--- src/rtl/bsg_fpu_mul_result_buffer.sv ---
// bsg_fpu_mul_result_buffer
// Output stage behind the pipelined FP multiplier. Results are pulled from the
// multiplier with its yumi handshake and held in a 2-entry FIFO. The FIFO presents
// them downstream on a registered valid/ready port.
// Sticky exception flags are accumulated at enqueue time and can be cleared by
// software.
// Optional feature macro: BSG_FPU_MUL_RESULT_BUFFER_EXC_COUNT_EN adds a saturating
// counter of flagged results on exc_count_o. Without it, exc_count_o is tied to 0.
module bsg_fpu_mul_result_buffer #(
  parameter int e_p         = 8,
  parameter int m_p         = 23,
  parameter int cnt_width_p = 16
) (
  input  logic                   clk_i,
  input  logic                   reset_i,
  input  logic                   v_i,
  input  logic [e_p+m_p:0]       z_i,
  input  logic [3:0]             flags_i,
  output logic                   yumi_o,
  output logic                   v_o,
  output logic [e_p+m_p:0]       z_o,
  output logic [3:0]             flags_o,
  input  logic                   ready_i,
  input  logic                   clear_flags_i,
  output logic [3:0]             sticky_flags_o,
  output logic [cnt_width_p-1:0] exc_count_o
);

  localparam int width_lp = e_p + m_p + 1;

  logic [width_lp-1:0] z_mem_q     [2];
  logic [width_lp-1:0] z_mem_d     [2];
  logic [3:0]          flags_mem_q [2];
  logic [3:0]          flags_mem_d [2];
  logic                wr_ptr_q, wr_ptr_d;
  logic                rd_ptr_q, rd_ptr_d;
  logic [1:0]          count_q, count_d;
  logic [3:0]          sticky_q, sticky_d;
  logic                enq, deq;

  // Handshake decode: accept from the multiplier whenever a slot is free (never
  // while in reset), and release the head whenever downstream takes it. yumi_o
  // depends only on v_i and the registered count, never on ready_i.
  always_comb begin
    enq = v_i & ~reset_i & (count_q != 2'd2);
    deq = (count_q != 2'd0) & ready_i;
  end

  // FIFO and sticky-flag next state. The count alone tracks full/empty, so the
  // 1-bit pointers are free to wrap.
  always_comb begin
    z_mem_d     = z_mem_q;
    flags_mem_d = flags_mem_q;
    wr_ptr_d    = wr_ptr_q;
    rd_ptr_d    = rd_ptr_q;
    count_d     = count_q;
    if (enq) begin
      z_mem_d[wr_ptr_q]     = z_i;
      flags_mem_d[wr_ptr_q] = flags_i;
      wr_ptr_d              = ~wr_ptr_q;
    end
    if (deq) begin
      rd_ptr_d = ~rd_ptr_q;
    end
    case ({enq, deq})
      2'b10:   count_d = count_q + 2'd1;
      2'b01:   count_d = count_q - 2'd1;
      default: count_d = count_q;
    endcase
    sticky_d = (clear_flags_i ? 4'b0000 : sticky_q) | (enq ? flags_i : 4'b0000);
  end

  // State registers; reset discards any buffered results.
  always_ff @(posedge clk_i or posedge reset_i) begin
    if (reset_i) begin
      for (int i = 0; i < 2; i++) begin
        z_mem_q[i]     <= '0;
        flags_mem_q[i] <= '0;
      end
      wr_ptr_q <= 1'b0;
      rd_ptr_q <= 1'b0;
      count_q  <= 2'd0;
      sticky_q <= 4'b0000;
    end else begin
      z_mem_q     <= z_mem_d;
      flags_mem_q <= flags_mem_d;
      wr_ptr_q    <= wr_ptr_d;
      rd_ptr_q    <= rd_ptr_d;
      count_q     <= count_d;
      sticky_q    <= sticky_d;
    end
  end

  // Head presentation is built purely from registers. Data is forced to zero when
  // empty, so a drained slot never leaks stale data.
  always_comb begin
    v_o            = (count_q != 2'd0);
    z_o            = v_o ? z_mem_q[rd_ptr_q] : '0;
    flags_o        = v_o ? flags_mem_q[rd_ptr_q] : 4'b0000;
    yumi_o         = enq;
    sticky_flags_o = sticky_q;
  end

`ifdef BSG_FPU_MUL_RESULT_BUFFER_EXC_COUNT_EN
  logic [cnt_width_p-1:0] exc_cnt_q, exc_cnt_d;

  // Saturating count of flagged results. A clear and an increment in the same
  // cycle leave the counter at 1.
  always_comb begin
    exc_cnt_d = clear_flags_i ? '0 : exc_cnt_q;
    if (enq && (|flags_i) && (exc_cnt_d != '1)) begin
      exc_cnt_d = exc_cnt_d + cnt_width_p'(1);
    end
  end

  // Counter register.
  always_ff @(posedge clk_i or posedge reset_i) begin
    if (reset_i) begin
      exc_cnt_q <= '0;
    end else begin
      exc_cnt_q <= exc_cnt_d;
    end
  end

  assign exc_count_o = exc_cnt_q;
`else
  assign exc_count_o = '0;
`endif

endmodule

--- config.mk ---
export PLATFORM = asap7
export DESIGN_NAME = bsg_fpu_mul_result_buffer
export DESIGN_NICKNAME = d
export VERILOG_FILES = /design/src/rtl/bsg_fpu_mul_result_buffer.sv
export SDC_FILE = /design/constraint.sdc
export NUM_CORES = 1
export LEC_CHECK = 0
export ABC_AREA = 1
export BUFFER_PORTS_ARGS = -buffer_cell BUFx4_ASAP7_75t_R
export CAP_MARGIN = 5
export CORE_MARGIN = 2
export CORE_UTILIZATION = 61
export CORNER = WC
export DETAILED_ROUTE_END_ITERATION = 6
export GPL_ROUTABILITY_DRIVEN = 0
export PLACE_DENSITY = 0.95
export SLEW_MARGIN = 20
export SYNTH_ARGS = -nofsm -noshare
export SYNTH_HDL_FRONTEND = slang
export SYNTH_SLANG_ARGS = --single-unit
--- constraint.sdc ---
# times in ps, capacitances in fF
create_clock -name clk_i -period 1160 [get_ports clk_i]
set_clock_uncertainty 10 [all_clocks]
set_input_delay 0 -clock clk_i [delete_from_list [all_inputs] [get_ports clk_i]]
set_output_delay 0 -clock clk_i [all_outputs]
set_load 2 [all_outputs]
# Word level (Yosys, flattened, before mapping)
# Index checks and enable logic that the tools add are counted.
[totals]
register_bits = 80
in_bits = 41
wordCells = 45
out_inout_bits = 58
[op_classes]
muxes = 17
bitwise = 9
magnitude_cmp = 3
n_reduce_logical = 3
n_eq_ne = 3
n_addsub = 2
[op_table]
columns = ["op", "count"]
rows = [
  ["$mux 32", 5],
  ["$bwmux 64", 1],
  ["$demux 32 s1", 1],
  ["$mux 4", 7],
  ["$bwmux 8", 1],
  ["$demux 4 s1", 1],
  ["$ge 2x2->1 const B", 2],
  ["$not 1->2", 2],
  ["$or 4x4->4", 1],
  ["$pmux 2 s2", 1],
  ["$reduce_bool 2->1", 2],
  ["$and 1x1->1", 3],
  ["$not 1->1", 3],
  ["$add 2x1->2 const B", 1],
  ["$eq 2x1->1 const B", 1],
  ["$eq 2x2->1 const B", 1],
  ["$lt 2x1->1 const B", 1],
  ["$ne 2x2->1 const B", 1],
  ["$sub 2x1->2 const B", 1],
  ["$logic_and 1x1->1", 1],
]

# Logic depth before layout (Yosys ltp)
# Gate-level depths: netlist of run 1.
[depth]
depth_word = 6
mapped_depth = 7
mapped_depth_nobuf = 6

# Worst setup path before layout of run 1
# No wires, ideal clock.
[synth_timing]
kind = "input to register"
from = "input port reset_i"
to = "register flags_mem_q[7] in the netlist's numbering"
path_stages = 6
path_buffers = 1
arrival_ps = 427.3
setup_ps = 38.0
required_ps = 1112.0
slack_ps = 684.7
path_cell_list = "INVx2 NAND2x1 NOR2x2 NAND2x2 BUFx2 OAI21x1"
[synth_between]
elab_chain_cells = 3
[synth_rtl]
columns = ["element", "line", "source"]
rows = [
  ["start: declaration", "15", "input logic reset_i,"],
  ["$not 1->1", "45", "enq = v_i & ~reset_i & (count_q != 2'd2);"],
  ["$and 1x1->1 (2 in series)", "45", ""],
  ["end signal: assignment", "86", "flags_mem_q <= flags_mem_d;"],
  ["end: declaration", "33", "logic [3:0] flags_mem_q [2];"],
]
# Every way passes these cells.
# A chain may end at the register's enable or synchronous reset.

# Final worst setup path of run 1
[layout_timing]
from = "register count_q[0]"
to = "register z_mem_q[43] in the netlist's numbering"
[layout_between]
elab_chain_cells = 2
[layout_rtl]
columns = ["element", "line", "source"]
rows = [
  ["start: declaration", "37", "logic [1:0] count_q, count_d;"],
  ["start signal: assignment", "89", "count_q <= count_d;"],
  ["$ne 2x2->1", "45", ""],
  ["$and 1x1->1", "45", ""],
  ["end signal: assignment", "85", "z_mem_q <= z_mem_d;"],
  ["end: declaration", "31", "logic [width_lp-1:0] z_mem_q [2];"],
]
# Every way passes these cells.

==> flow_summary.ini, run 1 <==
[power]
pwr_density_cell_nw_per_um2 = 4370
vdd_drop_max_mv = 2.24
p_leak_nw = 905

[synthesis]
seq_area_frac_synth_pct = 46.2
yosysUniqueCellTypes = 23
synthTopCellsByArea = DFFASRHQNx1 (46%), OAI21x1 (13%), NAND2x1 (11%)
ys_ff_latch = 80
syn_area_um2 = 65.6
synth_top_area_share_pct = 46.2
yosys.area.top_type = DFFASRHQNx1
synth_cells = 495
avgSynthCellArea_um2 = 0.133
yosys_warnings = 1

[drt]
vias = 5716
wire_per_inst_um = 2.10
avgViaCountPerCell = 6.50
drtIter0Drc = 141
ant_nets = 0
drtPass1Iterations = 4
drt-total-wl_mm = 1.85
drc = 0

[cells_and_area]
final_cell_mix = BUFx2 (205), INVx1 (84), BUFx4 (82), DFFASRHQNx1 (80), TIEHIx1 (80)
design_area_um2 = 91.4
n_antenna_cell = 0
syn_to_final_growth_pct = 39.3
layout-drive-gt1-share_pct = 43.1
final_common_cell = BUFx2
finish.utilization_pct = 88.7
nNetsFinal = 842
stdcell_count = 880
n_fill_cell = 307

[grt]
grt_pass1_wl_mm = 2.61
grt_overflow = 0
grt_usage_pct = 9.49
grt_start_max_net_pins = 59
first_global_vias = 5119

[critical_path]
crit_required_ps = 1226
r2r_slack_ps = 455
worst-setup-path-type = reg2reg
cp_num_buf_inv = 4
crit_chain = INVx3 > NOR2x2 > NOR2x2 > BUFx2 > NAND2x2 > BUFx2 > OAI21x1 > BUFx2
critical_path.most_common_cell = BUFx2
worst_setup_path_start_kind = flop
critPathMaxStageDelay_ps = 146
endpoint_kind = flop
critPathSlowestCell = DFFASRHQNx1
cpLargestDelayFamily = buffers and inverters
worst_ep_arrival_time_ps = 771
worstPathMaxFanout = 39

[run]
cap_viol_max_count = 0

[timing]
setup_ws_ps = 455
slew_headroom_pct = 28.2
setup_viol = 0
hold_violations = 0
rsz0062_at_grt = false
period_minus_slack_ps = 705
fmax_mhz = 1420
fin_crit_sh_pct = 60.8
timing.setup.tns_ps = 0
worstMarginPinSlew_ps = 230
drv_slew = 0

[clock_tree]
h-tree-depth = 3
cts_tree = done
clk_latency_ps = 103
postCtsSetupBuffers = 0
cts-buffers-inserted = 9
cts_resized = 0
cts_sinks = 80
clk_pin_slew_ps = 63
clock_tree.buffer_depth = 2
cts-root-buf = BUFx2
postCtsHoldBufs = 140

[floorplanning]
io_pins = 99
dieArea_um2 = 207
die_h_um = 14.4
start_util_pct = 63.7
die_w_um = 14.4
rows = 37
core-area_um2 = 103

[placement]
hpwl_um = 975
dp_cells = 671
placed_area_um2 = 75.3
io_buffers = 82
pre_cts_ws_ps = 475

[min_path]
holdCritPathClass = in2reg

[status]
outcome = complete, no violations
## metrics by stage
stage,power [W],hold slack [ps]
finish,0.000399,5.93
global route,0.000413,-0.640
CTS,0.000385,-72.1
detailed placement,0.000330,43.2
global placement,0.000322,42.6
floorplan,0.000293,1.80
## kinds of logic (layout without fill, tap and decap cells)
group | Yosys count | in the layout | share of synthesized area [%]
AOI/OAI and AO/OA | 153 | 153 | 25.6
xor gates and xnor gates | 2 | 2 | 0.489
buffers and inverters | 171 | 388 | 15.5
DFF | 80 | 80 | 46.2
other | 2 | 96 | 0.133
and+or+nand+nor | 87 | 87 | 12.1
## sequential cells by signal (all words and copies together) (netlist names)
signal and cells:
count_q 2, flags_mem_q 8, rd_ptr_q 1, sticky_flags_o 4, wr_ptr_q 1, z_mem_q 64
## worst min-delay path: stages
cell and delay, ps:
BUFx2 23, BUFx4 37, BUFx2 28, INVx1 16, BUFx2 33, OAI21x1 14
## synthesized netlist by cell type
cell type and number:
AND4x1 1, AO32x1 4, NOR2x1 2, XOR2x2 1, INVx1 84, OA211x2 36, TIELOx1 1, BUFx3 7
BUFx4f 2, NOR2x2 2, XNOR2x2 1, OAI21x1 74, NAND2x1 79, AOI21x1 2, INVx3 1, AO21x1 36
INVx2 1, TIEHIx1 1, BUFx2 76, OA21x2 1, DFFASRHQNx1 80, NAND2x2 2, NAND3x1 1
## area by class of cell
class	instances	area [um^2]	share of cell area [%]
Sequential cell	80	30.3	33.2
Tie cell	96	4.20	4.59
Tap cell	74	2.16	2.36
Inverter	86	3.82	4.18
Clock buffer	13	1.41	1.55
Clock inverter	3	0.248	0.271
Multi-Input combinational cell	242	25.0	27.4
Timing Repair Buffer	286	24.2	26.5
## path summary, 6_finish.rpt
path,from,to,cells past startpoint
worst min-delay path,z_i[29],z_mem_q[29],6
worst max-delay path,count_q[0],z_mem_q[43],8
worst min register to register,z_mem_q[63],z_mem_q[63],2
min in group asynchronous,reset_i,flags_mem_q[5],6
worst max register to register,count_q[0],z_mem_q[43],8
max in group asynchronous,reset_i,z_mem_q[4],9
## routing by layer
metal	global-route usage (%)	wire length (um)	up-vias
M6	0	0	0
M5	2.97	91	0
M3	21.2	979	597
M2	18.4	522	3007
M1	-	-	2031
M4	3.45	254	81
M7	0	0	-
## power by group
part / switching (W) / internal [W] / total, W
registers: 0.0000194 / 0.000105 / 0.000125
clock network: 0.0000227 / 0.0000174 / 0.0000401
logic: 0.000116 / 0.000118 / 0.000234
No activity file was read; power rests on OpenSTA's default activity.
==> inputs of run 2 (changes only) <==
--- a/config.mk
+++ b/config.mk
@@ -9,11 +9,11 @@
 export BUFFER_PORTS_ARGS = -buffer_cell BUFx4_ASAP7_75t_R
 export CAP_MARGIN = 5
 export CORE_MARGIN = 2
-export CORE_UTILIZATION = 61
+export CORE_UTILIZATION = 56
 export CORNER = WC
 export DETAILED_ROUTE_END_ITERATION = 6
 export GPL_ROUTABILITY_DRIVEN = 0
-export PLACE_DENSITY = 0.95
+export PLACE_DENSITY = 0.93
 export SLEW_MARGIN = 20
 export SYNTH_ARGS = -nofsm -noshare
 export SYNTH_HDL_FRONTEND = slang
==> constraint.sdc (replaced) <==
# times in ps, capacitances in fF
create_clock -name clk_i -period 730 [get_ports clk_i]
set_clock_uncertainty 10 [all_clocks]
set_input_delay 0 -clock clk_i [delete_from_list [all_inputs] [get_ports clk_i]]
set_output_delay 0 -clock clk_i [all_outputs]
set_load 2 [all_outputs]
==> flow_summary.ini, run 2 (synthesis gave the netlist of run 1 again) <==
[timing]
fmax_mhz = 1680
slew_headroom_pct = 23.6
drv_slew = 0
worstMarginPinSlew_ps = 244
rsz0062_at_grt = false
setup_viol = 0
timing.setup.tns_ps = 0
fin_crit_sh_pct = 81.5
hold_violations = 0
period_minus_slack_ps = 595

[clock_tree]
clk_latency_ps = 94
cts_tree = done
clk_pin_slew_ps = 41
h-tree-depth = 3
postCtsSetupBuffers = 0
clock_tree.buffer_depth = 2
postCtsHoldBufs = 123
cts-root-buf = BUFx4
cts_resized = 0
cts_sinks = 80
cts-buffers-inserted = 9

[floorplanning]
die_h_um = 14.8
die_w_um = 14.8
dieArea_um2 = 220
core-area_um2 = 113
io_pins = 99
rows = 39
start_util_pct = 58.0

[placement]
io_buffers = 82
placed_area_um2 = 74.8
hpwl_um = 956

[power]
clockPowerShare_pct = 10.0
vdd_drop_max_mv = 3.75
power_frac_seq_pct = 34.2
intPower_w = 0.000354
p_leak_nw = 817
pwr_density_cell_nw_per_um2 = 6840
p_comb_share_pct = 55.8
p_sw_w = 0.000233
swShare_pct = 39.6

[grt]
first_global_vias = 4815
grt_start_max_net_pins = 45
grt_pass1_wl_mm = 2.42
grt_overflow = 0
grt_usage_pct = 8.18

[critical_path]
worstPathMaxFanout = 34
worst_ep_arrival_time_ps = 647
worst_setup_path_start_kind = flop
worst-setup-path-type = reg2reg
endpoint_kind = flop
r2r_slack_ps = 135
crit_required_ps = 781

[min_path]
holdCritPathClass = in2reg

[drt]
vias = 5028
drt-total-wl_mm = 1.47
wire_per_inst_um = 1.80
ant_nets = 0
drc = 0
drtIter0Drc = 104
drtPass1Iterations = 4
avgViaCountPerCell = 6.16

[status]
outcome = complete, no violations

[cells_and_area]
syn_to_final_growth_pct = 30.8
n_antenna_cell = 0
final_cell_mix = BUFx2 (131), BUFx4 (91), INVx1 (84), DFFASRHQNx1 (80), TIEHIx1 (80)
largest_reg_flops = 64
finish.utilization_pct = 75.9
layout-drive-gt1-share_pct = 37.8
n_fill_cell = 481
final_common_cell = BUFx2
largest-register = z_mem_q
design_area_um2 = 85.8
nNetsFinal = 774

[run]
cap_viol_max_count = 0
## run 2: worst max-delay path, stage by stage (launching register included)
cell and delay (ps):
DFFASRHQNx1 134, INVx3 40, NOR2x2 30, NOR2x2 58, NAND2x2 105, BUFx5 109, NAND2x1 36, OAI21x1 19
## run 2: power by group through the flow
| stage | clock network (W) | registers, W | logic, W |
|---|---|---|---|
| final | 0.0000588 | 0.000201 | 0.000328 |
| after floorplan | 0 | 0.000193 | 0.000272 |
| after detailed placement | 0 | 0.000203 | 0.000315 |
| after global placement | 0 | 0.000201 | 0.000311 |
| after CTS | 0.0000591 | 0.000200 | 0.000326 |
| after global routing | 0.0000621 | 0.000204 | 0.000346 |
## run 2: layer usage
metal  routed length, um  track usage, %  part of all wire [%]
M2                   459            16.5                    31
M3                   798            17.8                    54
M4                   160            2.99                    11
M5                    54            2.32                   3.7
M6                     0               0                     0
M7                     0               0                     0
## run 2: final cells by class
class	instances	area (um^2)	area share, %
inverter	86	3.82	4.45
clock buffer	10	0.991	1.15
timing repair buffer	218	18.7	21.7
tap	78	2.27	2.65
clock inverter	6	0.539	0.628
sequential	80	30.3	35.3
tie	96	4.20	4.89
multi-input combinational	242	25.0	29.2
## run 2: path summary, 6_finish.rpt
check	start	to	depth (start not counted)
setup / recovery	count_q[0]	flags_mem_q[1]	7
hold / removal	z_i[13]	z_mem_q[13]	6
setup reg to reg	count_q[0]	flags_mem_q[1]	7
hold reg to reg	sticky_flags_o[0]	sticky_flags_o[0]	2
max in group asynchronous	reset_i	z_mem_q[24]	6
min in group asynchronous	reset_i	sticky_flags_o[1]	5
## run 2: through the flow
step / power (W) / cells / hold WS (ps) / setup WS, ps
final: 0.000588 / 816 / 5.26 / 135
after global routing: 0.000611 / 816 / 2.94 / 118
after detailed placement: 0.000518 / 673 / 42.4 / 159
after global placement: 0.000512 / 673 / 41.6 / 174
after floorplan: 0.000464 / 589 / 1.80 / 255
after CTS: 0.000585 / 812 / 1.75 / 152
